**config.mk**
```make
export PLATFORM = ihp-sg13g2
export DESIGN_NAME = rtlram_arbfwd_lat
export DESIGN_NICKNAME = d
export VERILOG_FILES = /design/src/rtl/rtlram_arbfwd_lat.sv
export SDC_FILE = /design/constraint.sdc
export NUM_CORES = 1
export LEC_CHECK = 0
export ABC_AREA = 0
export BUFFER_PORTS_ARGS = -buffer_cell sg13g2_buf_2
export CORE_ASPECT_RATIO = 0.7
export CORE_MARGIN = 20
export CORE_UTILIZATION = 25
export DETAILED_ROUTE_END_ITERATION = 12
export PLACE_DENSITY_LB_ADDON = 0.08
export SKIP_CTS_REPAIR_TIMING = 1
export SYNTH_ARGS = -nofsm -noshare
export SYNTH_HDL_FRONTEND = slang
export SYNTH_SLANG_ARGS = --single-unit
```
**constraint.sdc**
```tcl
create_clock -name clk -period 3.8 [get_ports clk]
set_clock_uncertainty 0.1 [all_clocks]
set_input_delay 0.76 -clock clk [delete_from_list [all_inputs] [get_ports clk]]
set_output_delay 0.76 -clock clk [all_outputs]
set_load 0.02 [all_outputs]
```
**src/rtl/rtlram_arbfwd_lat.sv**
```systemverilog
// Engine read/write + CPU port arbiter onto a 1R1W RAM: RDLAT-stage read pipeline with write forwarding, starvation-forced CPU grants.
// Reads return RDLAT clocks after grant (uprdy one later); engine backpressured one cycle on force. Optional fwdhit counter: RTLRAM_FWDCNT_EN.
module rtlram_arbfwd_lat #(
   parameter int ADDRBIT = 5,
   parameter int WIDTH   = 32,
   parameter int RDLAT   = 2,
   parameter int MAXWAIT = 15
) (
   input  logic               clk,
   input  logic               rst,
   input  logic               active,
   input  logic               eng_re,
   input  logic [ADDRBIT-1:0] eng_ra,
   output logic               eng_rrdy,
   output logic               eng_rvld,
   output logic [WIDTH-1:0]   eng_rdd,
   input  logic               eng_we,
   input  logic [ADDRBIT-1:0] eng_wa,
   input  logic [WIDTH-1:0]   eng_wrd,
   output logic               eng_wrdy,
   input  logic               upen,
   input  logic [ADDRBIT-1:0] upa,
   input  logic               upws,
   input  logic               uprs,
   input  logic [WIDTH-1:0]   updi,
   output logic [WIDTH-1:0]   updo,
   output logic               uprdy,
   output logic               memwe,
   output logic [ADDRBIT-1:0] memwa,
   output logic [WIDTH-1:0]   memwrd,
   output logic               memre,
   output logic [ADDRBIT-1:0] memra,
   input  logic [WIDTH-1:0]   memrdd
`ifdef RTLRAM_FWDCNT_EN
   ,
   output logic [15:0]        fwdhit
`endif
);

   localparam int LAST = RDLAT - 1;

   logic               engrd, engwr, eng_racc, eng_wacc;
   logic               wr_pend, rd_pend, wf, rf, cgw, cgr, rd_grant;
   logic [7:0]         wcnt, rcnt;
   logic [RDLAT-1:0]   p_v, p_cpu, p_ff, c_sr, hit;
   logic [ADDRBIT-1:0] p_a [RDLAT];
   logic [WIDTH-1:0]   p_d [RDLAT];
   logic [WIDTH-1:0]   pipe_out, eng_hold, updo_q;

   always_comb begin
      engrd    = eng_re & active;
      engwr    = eng_we & active;
      wf       = wr_pend & (wcnt == 8'(MAXWAIT));
      rf       = rd_pend & (rcnt == 8'(MAXWAIT));
      eng_wrdy = ~wf;
      eng_rrdy = ~rf;
      // CPU write also wins a same-address collision; the engine write is then dropped.
      cgw      = wr_pend & (wf | ~engwr | (eng_wa == upa));
      eng_wacc = engwr & eng_wrdy;
      memwe    = cgw | eng_wacc;
      memwa    = cgw ? upa  : eng_wa;
      memwrd   = cgw ? updi : eng_wrd;
      eng_racc = engrd & eng_rrdy;
      cgr      = rd_pend & (rf | ~engrd);
      rd_grant = eng_racc | cgr;
      memra    = eng_racc ? eng_ra : upa;
      memre    = rd_grant & ~(memwe & (memwa == memra));
      // hit[0]: write in the read's own issue cycle; hit[i]: write while the read sits in stage i-1.
      hit      = '0;
      hit[0]   = rd_grant & memwe & (memwa == memra);
      for (int i = 1; i < RDLAT; i++)
         hit[i] = p_v[i-1] & memwe & (memwa == p_a[i-1]);
      pipe_out = p_ff[LAST] ? p_d[LAST] : memrdd;
      eng_rvld = p_v[LAST] & ~p_cpu[LAST];
      eng_rdd  = eng_rvld ? pipe_out : eng_hold;
      updo     = upen ? updo_q : '0;
   end

   always_ff @(posedge clk or posedge rst) begin
      if (rst) begin
         wr_pend <= 1'b0;
         rd_pend <= 1'b0;
         wcnt    <= '0;
         rcnt    <= '0;
      end else if (!upen) begin
         wr_pend <= 1'b0;
         rd_pend <= 1'b0;
         wcnt    <= '0;
         rcnt    <= '0;
      end else begin
         wr_pend <= upws | (wr_pend & ~cgw);
         rd_pend <= uprs | (rd_pend & ~cgr);
         if (cgw)
            wcnt <= '0;
         else if (wr_pend && wcnt != 8'hFF)
            wcnt <= wcnt + 8'd1;
         if (cgr)
            rcnt <= '0;
         else if (rd_pend && rcnt != 8'hFF)
            rcnt <= rcnt + 8'd1;
      end
   end

   always_ff @(posedge clk or posedge rst) begin
      if (rst) begin
         p_v      <= '0;
         p_cpu    <= '0;
         p_ff     <= '0;
         c_sr     <= '0;
         for (int i = 0; i < RDLAT; i++) begin
            p_a[i] <= '0;
            p_d[i] <= '0;
         end
         eng_hold <= '0;
         updo_q   <= '0;
         uprdy    <= 1'b0;
      end else begin
         p_v[0]   <= rd_grant;
         p_cpu[0] <= cgr;
         p_a[0]   <= memra;
         p_ff[0]  <= hit[0];
         p_d[0]   <= memwrd;
         c_sr[0]  <= cgw | cgr;
         for (int i = 1; i < RDLAT; i++) begin
            p_v[i]   <= p_v[i-1];
            p_cpu[i] <= p_cpu[i-1];
            p_a[i]   <= p_a[i-1];
            p_ff[i]  <= p_ff[i-1] | hit[i];
            p_d[i]   <= hit[i] ? memwrd : p_d[i-1];
            c_sr[i]  <= c_sr[i-1];
         end
         uprdy <= upen & c_sr[LAST];
         if (eng_rvld)
            eng_hold <= pipe_out;
         if (p_v[LAST] & p_cpu[LAST])
            updo_q <= pipe_out;
      end
   end

`ifdef RTLRAM_FWDCNT_EN
   logic [15:0] fwd_inc;

   always_comb begin
      fwd_inc = 16'(cgw & eng_wacc);
      for (int i = 0; i < RDLAT; i++)
         fwd_inc = fwd_inc + 16'(hit[i]);
   end

   always_ff @(posedge clk or posedge rst) begin
      if (rst)
         fwdhit <= '0;
      else if (cgr && (upa == '1))
         fwdhit <= '0;
      else if (fwdhit > (16'hFFFF - fwd_inc))
         fwdhit <= 16'hFFFF;
      else
         fwdhit <= fwdhit + fwd_inc;
   end
`endif

endmodule

```
Word-level counts from Yosys, hierarchy flattened
Cells that the tools add are included.
- add/subtract/negate cells: 2
- multiply operators: 0
- div/mod/pow operators: 0
- $lt $le $gt $ge: 0
- equality and inequality tests: 9
- shift operators: 0
- multiplexer cells: 15
- bitwise operators: 36
- reductions and logical operators: 2
- operator list (cell ; number):
    $mux 32 ; 5
    $mux 8 ; 6
    $and 1x1->1 ; 19
    $add 8x1->8 const B ; 2
    $eq 8x4->1 const B ; 2
    $ne 8x8->1 const B ; 2
    $eq 5x5->1 ; 3
    $mux 5 ; 2
    $or 1x1->1 ; 9
    $not 1->1 ; 8
    $ne 3x1->1 const B ; 2
    $logic_and 1x1->1 ; 2
    $mux 1 ; 2
- bits in registers: 160
- bits in latches: 0
- memory bits (writable): 0
- ROM bits: 0
- memories kept: 0

Logic depth before layout (Yosys ltp)
Gate-level depths: netlist of the first run.
- word-level depth: 10
- gate-level depth with buffers: 12

Worst setup path before layout of the first run
No wires, ideal clock.
- path kind: input port to output port
- from: in eng_we
- to: out memre
- data arrival time: 1945 ps
- data required time: 2940 ps
- path slack: 995 ps
- cell stages on the path: 9
- cells stage by stage: nand2_1 a21o_2 buf_8 a22oi_1 buf_4 mux2_1 xor2_1 nor4_1 o21ai_1
- longest elaborated chain between the ends: 10
- elaborated cells between the ends (all ways): 12
- RTL lines (item ; RTL line ; RTL):
    start, declared ; 17 ; input logic eng_we,
    $and 1x1->1 ; 52 ; engwr = eng_we & active;
    $not 1->1 ; 58 ; cgw = wr_pend & (wf | ~engwr | (eng_wa == upa));
    $or 1x1->1 (2 in a row) ; 58 ;
    $and 1x1->1 ; 58 ;
    $mux 5 ; 61 ; memwa = cgw ? upa : eng_wa;
    net memwa[1] ; 29 ; output logic [ADDRBIT-1:0] memwa,
    $eq 5x5->1 ; 67 ; memre = rd_grant & ~(memwe & (memwa == memra));
    $and 1x1->1 ; 67 ;
    $not 1->1 ; 67 ;
    $and 1x1->1 ; 67 ;
    end, declared ; 31 ; output logic memre,
The timed path passes the listed nets, and every way through them passes these cells.

Worst setup path after layout of the first run
- from: in active
- to: out memwrd[23]
- longest elaborated chain between the ends: 6
- RTL lines (item ; RTL line ; RTL):
    start, declared ; 11 ; input logic active,
    $and 1x1->1 ; 52 ;
    $not 1->1 ; 58 ;
    $or 1x1->1 (2 in a row) ; 58 ;
    $and 1x1->1 ; 58 ;
    $mux 32 ; 62 ; memwrd = cgw ? updi : eng_wrd;
    end, declared ; 30 ; output logic [WIDTH-1:0] memwrd,
No other way between the ends.

==> results of run 1 <==
-- worst paths after layout --
| kind | end | cells past startpoint |
|---|---|---|
| min | c_sr[1] | 0 |
| min in group asynchronous | updo_q[2] | 2 |
| max in group asynchronous | p_a[5] | 5 |
| max reg2reg | p_d[29] | 9 |
| min reg2reg | c_sr[1] | 0 |
| max | memwrd[23] | 8 |
-- where the power goes --
part / switching, mW / internal (mW)
clock: 0.569 / 1.25
combinational: 0.315 / 0.223
sequential: 0.0482 / 2.50
total: 0.931 / 3.97
-- area by class of cell --
cell class	count	area [sq um]	area share [%]
Multi-Input combinational cell	441	4705	28.14
Clock buffer	49	1504	8.998
Timing Repair Buffer	302	2615	15.64
Sequential cell	160	7838	46.89
Inverter	10	54.43	0.3256
-- through the flow --
| stage | hold WS, ns | setup WS, ns | std cells | instance area, sq um | power [mW] |
|---|---|---|---|---|---|
| 6_report | 0.08809 | 0.5517 | 962 | 16720 | 4.901 |
| 5_1_grt | 0.09180 | 0.3689 | 962 | 16720 | 5.090 |
| 4_1_cts | 0.08884 | 0.5201 | 962 | 16720 | 4.956 |
| 3_5_place_dp | 0.08422 | 0.5243 | 913 | 15210 | 3.116 |
| 3_3_place_gp | 0.08555 | 0.5298 | 913 | 15210 | 3.123 |
| 2_1_floorplan | 0.08358 | 0.009128 | 655 | 13070 | 2.878 |
-- routing by layer --
metal | up-vias | global-route usage [%]
Metal1 | 2962 | -
Metal2 | 2460 | 13.10
Metal3 | 14 | 10.86
Metal4 | 0 | 0.005849
Metal5 | - | 0
-- registers in the layout, indices dropped and copies added, names as in the netlist, 2 cells and up --
register	cells
p_d	64
eng_hold	32
updo_q	32
rcnt	8
wcnt	8
p_a	5
c_sr	2
p_cpu	2
p_ff	2
p_v	2
-- layout by cell type (no fill, tap or decap), types with 3 or more instances in the layout --
master,Yosys,layout
nand3_1,9,9
buf_8,2,33
nor2_1,49,49
nand2_1,52,52
xor2_1,21,21
xnor2_1,5,5
and2_1,44,44
inv_1,10,10
buf_2,1,233
buf_1,37,69
mux2_1,69,69
nor3_1,8,8
a221oi_1,3,3
nor4_1,3,3
nand4_1,6,6
o21ai_1,38,38
a22oi_1,3,3
a21oi_1,76,76
dfrbpq_1,160,160
buf_16,3,16
nor2b_1,38,38
-- cells by family (layout without fill, tap and decap cells) --
kind of cell              after synthesis  count (layout)  share of synthesized area [%]
DFF                                   160             160                          59.96
muxes                                  70              70                          9.729
and+or+nand+nor                       222             222                          14.57
xor gates and xnor gates               26              26                          2.887
buffers and inverters                  54             361                          4.053
AOI/OAI and AO/OA                     123             123                          8.799
-- worst register-to-register path: cells and delay by family (launching register included) --
family                 cells  stage delay (ns)
buffers and inverters      2             0.43
AND/OR/NAND/NOR            2             0.67
flip-flops                 1             0.21
XOR/XNOR                   1             0.12
AO/OA/AOI/OAI              2             0.40
multiplexers               2             0.43
==> qor.csv, run 1 <==
stage;metric;value;unit
run_status;status;complete, but fails checks;
run_status;violations;max-fanout violations;
grt;grt-ovfl-total;0;
setup_path;arrival;2.39;ns
power_and_ir_drop;powerDensity;293.2;mW/mm^2
die;die_y;231.3;um
logic_synthesis;ys_ff_latch;160;
detailed_routing;drtIter0Drc;155;
finish;drive_gt1_share;29.73;%
timing;finalSetupTns;0;ns
setup_path;crit_family;buffers and inverters;
setup_path;worstSetupEndpointType;primary output;
finish;area_growth;27.87;%
setup_path;start_kind;input port;
setup_path;cpMaxStageDelayCell;buf_1;
grt;grt_pass1_vias;6116;
placement;dp_hpwl;26460;um
grt;grt_max_degree;17;
clocking;cts_root_buf;buf_8;
clocking;cts_tree;built;
power_and_ir_drop;ir_worst_vdd;0.002901;V
timing;rsz0062_at_grt;no;
logic_synthesis;synth_seq_area_share;59.96;%
logic_synthesis;yosys_warnings;1;
detailed_routing;metal3_length;16200;um
clocking;clkTransAtPathRegs;0.03;ns
timing;drv_fanout;1;
setup_path;critPathLaunch;active;
job;cap_violations;0;
min_path;hold_class;reg2reg;
detailed_routing;final_antenna_net_count;0;
clocking;cts_sinks;160;
logic_synthesis;avgSynthCellArea;19.96;sq um
die;rows;49;
die;start_util;25.84;%
placement;gp_congestion;0.5597;
logic_synthesis;ys_top_cells_by_area;dfrbpq_1 60%, mux2_1 9.6%, a21oi_1 5.3%;
detailed_routing;first_pass_iters;4;
detailed_routing;via_per_inst;5.651;
grt;grt_first_pass_wirelength;47740;um
setup_path;slowest_delay;0.34;ns
logic_synthesis;syn_inst;655;
detailed_routing;drt_wl_total;32920;um
power_and_ir_drop;leakage;2230;nW
logic_synthesis;synthesis.area;0.01307;sq mm
die;die_w;313.3;um
grt;grt.total_usage;5.946;%
setup_path;critPathMaxFanout;8;
clocking;insertion_delay;0.37;ns
timing;drv_slew;0;
finish;post-route-util;33.04;%
setup_path;worstSetupPathType;in2out;
clocking;clockBufferDepth;3;
detailed_routing;metal4WireLength;31;um
min_path;min_from;c_sr[0];
timing;fmax;0.3079;GHz
die;coreArea;0.05059;sq mm
timing;fin_crit;3.248;ns
logic_synthesis;synth_top_area_share;59.96;%
logic_synthesis;synth_ff_type;dfrbpq_1;
detailed_routing;detail_route.wl_per_cell;34.22;um
setup_path;r2r-start;wcnt[5];
finish;layout.nets;1083;
placement;io_buffers;230;
detailed_routing;routed-via-count;5436;
timing;hold_viol_final;0;
setup_path;cp_cell_sequence;buf_2, nand2_1, a21o_2, a22oi_1, buf_1, buf_1, mux2_1, buf_2;
setup_path;worst-r2r-setup-slack;1.33;ns
finish;antennaDiodeCount;0;
setup_path;cp.buffers_inverters;4;
detailed_routing;drc;0;
die;boundaryPins;231;
logic_synthesis;syn_nets;774;
clocking;htree_levels;5;
timing;setup-violations-final;0;
logic_synthesis;synth_cell_type_count;33;
timing;post-route-period-util;85.48;%
setup_path;required;2.94;ns
finish;n_fill_cell;3260;
timing;tightest_slew;0.4620;ns
timing;slew_headroom;81.57;%
detailed_routing;top_layer_used;Metal4;
die;nWellTaps;0;
logic_synthesis;synth.top_cells.by_count;160 x dfrbpq_1, 76 x a21oi_1, 69 x mux2_1;
detailed_routing;wl_metal2;16680;um
die;dieArea;0.07248;sq mm
logic_synthesis;synth_top_cell_by_area;dfrbpq_1;
logic_synthesis;yosysMostFrequentCell;dfrbpq_1;
grt;grt_antenna_before_repair;0;
clocking;cts_buffers;49;
Note: power is estimated with default switching activity, not from simulation.
==> inputs of run 2 (changes only) <==
--- a/config.mk
+++ b/config.mk
@@ -9,9 +9,9 @@
 export BUFFER_PORTS_ARGS = -buffer_cell sg13g2_buf_2
 export CORE_ASPECT_RATIO = 0.7
 export CORE_MARGIN = 20
-export CORE_UTILIZATION = 25
+export CORE_UTILIZATION = 47
 export DETAILED_ROUTE_END_ITERATION = 12
-export PLACE_DENSITY_LB_ADDON = 0.08
+export PLACE_DENSITY = 0.74
 export SKIP_CTS_REPAIR_TIMING = 1
 export SYNTH_ARGS = -nofsm -noshare
 export SYNTH_HDL_FRONTEND = slang
==> run 2 against run 1 <==
Against the previous run:
- the run still ends with max-fanout violations unresolved
- global-route usage grew 2.8 points
- register-to-register slack lost 0.04 ns
- non-clock buffer count is the same
- routed wire length shrank 12%
- sequential share of layout area is essentially flat
- setup slack gained 0.028 ns
- sequential cell count is the same
- total power shrank 0.52%
- final cell count is the same
- die area shrank 41%
- clock-buffer cell count is the same
- critical endpoint is now memwrd[14]
- highest routed layer unchanged
==> qor.csv, run 2 (synthesis results as in run 1) <==
stage;metric;value;unit;change
grt;grt.total_usage;8.788;%;was 5.946%
power_and_ir_drop;leakage;774.3;nW;was 2230 nW
detailed_routing;first_pass_iters;4;;unchanged
power_and_ir_drop;ir_worst_vdd;0.008156;V;was 0.002901 V
finish;antennaDiodeCount;0;;unchanged
timing;drv_fanout;1;;unchanged
die;start_util;48.34;%;was 25.84%
detailed_routing;drc;0;;unchanged
setup_path;cp_cell_sequence;buf_2, nand2_1, a21o_2, a22oi_1, buf_1, buf_1, mux2_1, buf_2;;unchanged
clocking;cts_sinks;160;;unchanged
finish;regArea;0.007838;sq mm;unchanged
timing;setup-violations-final;0;;unchanged
timing;post-route-period-util;84.74;%;was 85.48%
timing;slew_headroom;81.76;%;was 81.57%
timing;rsz0062_at_grt;no;;unchanged
die;dieArea;0.04297;sq mm;was 0.07248 sq mm
timing;worst_slack;0.5798;ns;was 0.5517 ns
placement;gp_congestion;0.5972;;was 0.5597
setup_path;r2r_end;p_d[8];;was p_d[29]
setup_path;worst-r2r-setup-slack;1.29;ns;was 1.33 ns
min_path;hold-path-endpoint;p_cpu[1];;was c_sr[1]
detailed_routing;wl_metal2;14820;um;was 16680 um
die;rows;36;;was 49
setup_path;worstSetupEndpointType;primary output;;unchanged
clocking;cts_tree;built;;unchanged
grt;grt_pass1_vias;6050;;was 6116
job;cap_violations;0;;unchanged
timing;hold_viol_final;0;;unchanged
grt;grt_first_pass_wirelength;42770;um;was 47740 um
min_path;hold_class;reg2reg;;unchanged
detailed_routing;metal4WireLength;306;um;was 31 um
setup_path;required;2.94;ns;about the same
run_status;violations;max-fanout violations;;unchanged
placement;dpl_worst_slack;0.5888;ns;was 0.5243 ns
min_path;hold-path-cell-count;0;;unchanged
setup_path;start_kind;input port;;unchanged
clocking;clkTransAtPathRegs;0.02;ns;was 0.03 ns
placement;place_area;0.01521;sq mm;about the same
finish;design_area;0.01671;sq mm;was 0.01672 sq mm
clocking;htree_levels;5;;unchanged
setup_path;slowest_delay;0.38;ns;was 0.34 ns
finish;reg.largest.list;p_d: 64 flops, eng_hold: 32 flops, updo_q: 32 flops;;unchanged
setup_path;arrival;2.36;ns;was 2.39 ns
detailed_routing;routed-via-count;5560;;was 5436
finish;area_growth;27.86;%;was 27.87%
timing;tightest_slew;0.4574;ns;was 0.4620 ns
power_and_ir_drop;powerDensity;291.7;mW/mm^2;was 293.2 mW/mm^2
detailed_routing;drt_wl_total;28870;um;was 32920 um
setup_path;critPathMaxFanout;8;;unchanged
finish;final_cells;962;;unchanged
die;nWellTaps;0;;unchanged
die;coreArea;0.02704;sq mm;was 0.05059 sq mm
clocking;cts_buffers;49;;unchanged
finish;final_common_cell;buf_2;;unchanged
die;die_w;239.3;um;was 313.3 um
run_status;status;complete, but fails checks;;unchanged
clocking;cts_root_buf;buf_8;;unchanged
timing;finalSetupTns;0;ns;unchanged
setup_path;r2r-start;wcnt[0];;was wcnt[5]
die;boundaryPins;231;;unchanged
die;die_y;179.5;um;was 231.3 um
finish;drive_gt1_share;29.63;%;was 29.73%
finish;final_cell_mix;232 x buf_2, 160 x dfrbpq_1, 76 x a21oi_1;;was 233 x buf_2, 160 x dfrbpq_1, 76 x a21oi_1
detailed_routing;via_per_inst;5.780;;was 5.651
setup_path;cpMaxStageDelayCell;a22oi_1;;was buf_1
placement;dp.cells;913;;unchanged
detailed_routing;detail_route.wl_per_cell;30.01;um;was 34.22 um
finish;max_flop_register;p_d;;unchanged
grt;grt_max_degree;17;;unchanged
clocking;insertion_delay;0.36;ns;was 0.37 ns
detailed_routing;final_antenna_net_count;0;;unchanged
detailed_routing;drtIter0Drc;234;;was 155
grt;grt-ovfl-total;0;;unchanged
clocking;clockBufferDepth;3;;unchanged
placement;io_buffers;230;;unchanged
timing;drv_slew;0;;unchanged
timing;fmax;0.3105;GHz;was 0.3079 GHz
min_path;min_from;p_cpu[0];;was c_sr[0]
detailed_routing;metal3_length;13750;um;was 16200 um
grt;grt_antenna_before_repair;0;;unchanged
finish;layout.nets;1083;;unchanged
setup_path;r2r_cells;9;;unchanged
timing;fin_crit;3.220;ns;was 3.248 ns
setup_path;worstSetupPathType;in2out;;unchanged
finish;largest_reg_flops;64;;unchanged
finish;n_fill_cell;1352;;was 3260
finish;multi_input_area;0.004705;sq mm;unchanged
placement;dp_hpwl;23190;um;was 26460 um
[run 2: cell types whose count changed in the layout (fill, tap and decap cells not counted)]
cell / before / now
buf_1: 69 / 70
buf_2: 233 / 232
[run 2: per-stage QoR]
| step | power (mW) | hold WS (ns) | utilization (%) |
|---|---|---|---|
| 2_1_floorplan | 2.878 | 0.08358 | - |
| 3_3_place_gp | 3.089 | 0.08527 | 56.25 |
| 3_5_place_dp | 3.100 | 0.08603 | 56.25 |
| 4_1_cts | 4.901 | 0.09360 | 61.81 |
| 5_1_grt | 5.033 | 0.09969 | 61.81 |
| 6_report | 4.876 | 0.09205 | 61.81 |
[run 2: worst max path at each step]
stage               depth (start not counted)          to    from  slack [ns]
finish                                      8  memwrd[14]  active        0.58
global route                                8  memwrd[14]  active        0.43
CTS                                         8  memwrd[18]  active        0.58
detailed placement                          8  memwrd[18]  active        0.59
global placement                            8  memwrd[21]  active        0.67
floorplan                                   1     c_sr[0]     rst       0.009
[run 2: critical path, delay by kind of cell]
kind	cells	cell delay (ns)
multiplexers	1	0.24
buffers and inverters	4	0.70
AND/OR/NAND/NOR	1	0.10
AO/OA/AOI/OAI	2	0.56
[run 2: metal layers]
metal,GRT usage (%),part of all wire (%)
Metal5,0,0
Metal4,0,1.1
Metal3,15.10,48
Metal2,20.74,51
[run 2: final cells by class]
cell class                      count  area share, %
Sequential cell                   160          46.90
Multi-Input combinational cell    441          28.15
Timing Repair Buffer              302          15.63
Clock buffer                       49          8.999
Inverter                           10         0.3257
[run 2: where the power goes]
part           switching (mW)  internal (mW)  total, mW
clock                   0.547           1.25       1.79
combinational           0.312          0.223      0.535
sequential             0.0497           2.50       2.55
==> inputs of run 3 (changes only) <==
--- a/config.mk
+++ b/config.mk
@@ -9,9 +9,9 @@
 export BUFFER_PORTS_ARGS = -buffer_cell sg13g2_buf_2
 export CORE_ASPECT_RATIO = 0.7
 export CORE_MARGIN = 20
-export CORE_UTILIZATION = 47
+export CORE_UTILIZATION = 52
 export DETAILED_ROUTE_END_ITERATION = 12
-export PLACE_DENSITY = 0.74
+export PLACE_DENSITY = 0.77
 export SKIP_CTS_REPAIR_TIMING = 1
 export SYNTH_ARGS = -nofsm -noshare
 export SYNTH_HDL_FRONTEND = slang
==> constraint.sdc (replaced) <==
create_clock -name clk -period 3.2 [get_ports clk]
set_clock_uncertainty 0.1 [all_clocks]
set_input_delay 0.64 -clock clk [delete_from_list [all_inputs] [get_ports clk]]
set_output_delay 0.64 -clock clk [all_outputs]
set_load 0.02 [all_outputs]
==> run 3 against run 2 <==
Against the previous run:
- critical path depth is the same
- the run still ends with max-fanout violations unresolved
- sequential cell count is the same
- utilization grew 7.1 points
- hold slack gained 0.0027 ns
- largest power group unchanged
- total power grew 19%
==> qor.csv, run 3 (synthesis results as in run 1) <==
stage;metric;value;unit;change
timing;tightest_slew;0.3375;ns;was 0.4574 ns
finish;layout.nets;1086;;was 1083
detailed_routing;routed-via-count;5741;;was 5560
min_path;hold_class;reg2reg;;unchanged
die;rows;34;;was 36
clocking;cts_buffers;49;;unchanged
timing;hold_viol_final;0;;unchanged
detailed_routing;drt_wl_total;29410;um;was 28870 um
setup_path;cpMaxStageDelayCell;nand3_1;;was a22oi_1
timing;whs;0.09475;ns;was 0.09205 ns
power_and_ir_drop;power;5.808;mW;was 4.876 mW
setup_path;required;2.46;ns;was 2.94 ns
timing;slew_headroom;86.54;%;was 81.76%
detailed_routing;drc;0;;unchanged
die;start_util;53.78;%;was 48.34%
power_and_ir_drop;leakage;613.7;nW;was 774.3 nW
timing;fmax;0.3378;GHz;
setup_path;worstSetupPathType;reg2out;;was in2out
timing;fin_crit;2.961;ns;
setup_path;worstSetupEndpointType;primary output;;unchanged
timing;post-route-period-util;92.52;%;
die;boundaryPins;231;;unchanged
finish;drive_gt1_share;29.95;%;was 29.63%
grt;grt_max_degree;17;;unchanged
clocking;htree_levels;5;;unchanged
finish;largest_reg_flops;64;;unchanged
die;nWellTaps;0;;unchanged
clocking;cts_root_buf;buf_8;;unchanged
die;die_w;229.5;um;was 239.3 um
timing;drv_slew;0;;unchanged
grt;grt_antenna_before_repair;0;;unchanged
timing;rsz0062_at_grt;no;;unchanged
finish;final_cell_mix;234 x buf_2, 160 x dfrbpq_1, 76 x a21oi_1;;was 232 x buf_2, 160 x dfrbpq_1, 76 x a21oi_1
power_and_ir_drop;powerDensity;346.8;mW/mm^2;was 291.7 mW/mm^2
grt;grt_pass1_vias;6195;;was 6050
placement;gp_congestion;0.5814;;was 0.5972
setup_path;cp_common_cell;nor4_1;;
placement;dp_hpwl;23310;um;was 23190 um
run_status;status;complete, but fails checks;;unchanged
die;coreArea;0.02431;sq mm;was 0.02704 sq mm
die;dieArea;0.03963;sq mm;was 0.04297 sq mm
timing;setup-violations-final;0;;unchanged
min_path;hold-path-cell-count;0;;unchanged
finish;reg.largest.list;p_d: 64 flops, eng_hold: 32 flops, updo_q: 32 flops;;unchanged
clocking;cts_sinks;160;;unchanged
detailed_routing;via_per_inst;5.949;;was 5.780
setup_path;slowest_delay;0.37;ns;was 0.38 ns
setup_path;start_kind;register;;was input port
setup_path;arrival;2.22;ns;was 2.36 ns
timing;drv_fanout;1;;unchanged
clocking;cts_tree;built;;unchanged
clocking;insertion_delay;0.37;ns;was 0.36 ns
setup_path;critPathMaxFanout;7;;was 8
grt;grt-ovfl-total;0;;unchanged
finish;final_common_cell;buf_2;;unchanged
setup_path;cp_cell_sequence;nor4_1, nand3_1, and2_1, mux2_1, xor2_1, nor4_1, o21ai_1, buf_2;;was buf_2, nand2_1, a21o_2, a22oi_1, buf_1, buf_1, mux2_1, buf_2
job;cap_violations;0;;unchanged
detailed_routing;first_pass_iters;4;;unchanged
grt;grt.total_usage;9.751;%;was 8.788%
detailed_routing;final_antenna_net_count;0;;unchanged
timing;finalSetupTns;0;ns;unchanged
finish;area_growth;28.12;%;was 27.86%
run_status;violations;max-fanout violations;;unchanged
detailed_routing;detail_route.wl_per_cell;30.48;um;was 30.01 um
clocking;clkTransAtPathRegs;0.03;ns;was 0.02 ns
finish;antennaDiodeCount;0;;unchanged
power_and_ir_drop;ir_worst_vdd;0.004830;V;was 0.008156 V
clocking;clockBufferDepth;3;;unchanged
detailed_routing;drtIter0Drc;297;;was 234
placement;io_buffers;230;;unchanged
grt;grt_first_pass_wirelength;44080;um;was 42770 um
finish;max_flop_register;p_d;;unchanged
setup_path;r2r_cells;9;;unchanged
finish;n_fill_cell;1076;;was 1352
die;die_y;172.7;um;was 179.5 um
## run 3: changes by cell type in the layout (fill, tap and decap cells not counted), sizes merged
cell  change
buf       +3
## run 3: report_power, final
group | internal [mW] | switching (mW)
sequential | 2.97 | 0.0614
combinational | 0.265 | 0.378
clock | 1.48 | 0.657
total | 4.71 | 1.10
## run 3: cell type report
cell class / instances / area [sq um] / share of cell area, %
repair buffers: 305 / 2645 / 15.79
multi-input cells: 441 / 4705 / 28.09
clock buffers: 49 / 1504 / 8.981
inverters: 10 / 56.25 / 0.3358
flip-flops and latches: 160 / 7838 / 46.80
## run 3: worst paths after layout
check / start / end / slack [ns]
min reg2reg: p_cpu[0] / p_cpu[1] / 0.09
max reg2reg: wcnt[5] / p_d[2] / 0.87
max in group asynchronous: rst / p_d[23] / 1.71
min: p_cpu[0] / p_cpu[1] / 0.09
min in group asynchronous: rst / rd_pend / 0.47
max: rcnt[5] / memre / 0.24
## run 3: metrics by stage
stage	setup slack [ns]	cell area [sq um]	util [%]	cells
global placement	0.4097	15240	62.72	916
CTS	0.2441	16750	68.91	965
global route	0.07787	16750	68.91	965
finish	0.2395	16750	68.91	965
floorplan	0.6355	13070	-	655
detailed placement	0.3246	15240	62.72	916
## run 3: metal layers
| metal | track usage (%) | routed length (um) | vias to the layer above |
|---|---|---|---|
| Metal1 | - | - | 2976 |
| Metal2 | 24.17 | 15770 | 2673 |
| Metal3 | 15.63 | 13160 | 92 |
| Metal4 | 0.2162 | 487 | 0 |
| Metal5 | 0 | 0 | - |
## run 3: worst max-delay path, delay by kind of cell (launching register included)
family | cells | cell delay (ns)
compound gates | 1 | 0.11
xor+xnor | 1 | 0.22
buf+inv | 1 | 0.13
flops | 1 | 0.21
mux | 1 | 0.19
simple gates | 4 | 1.00
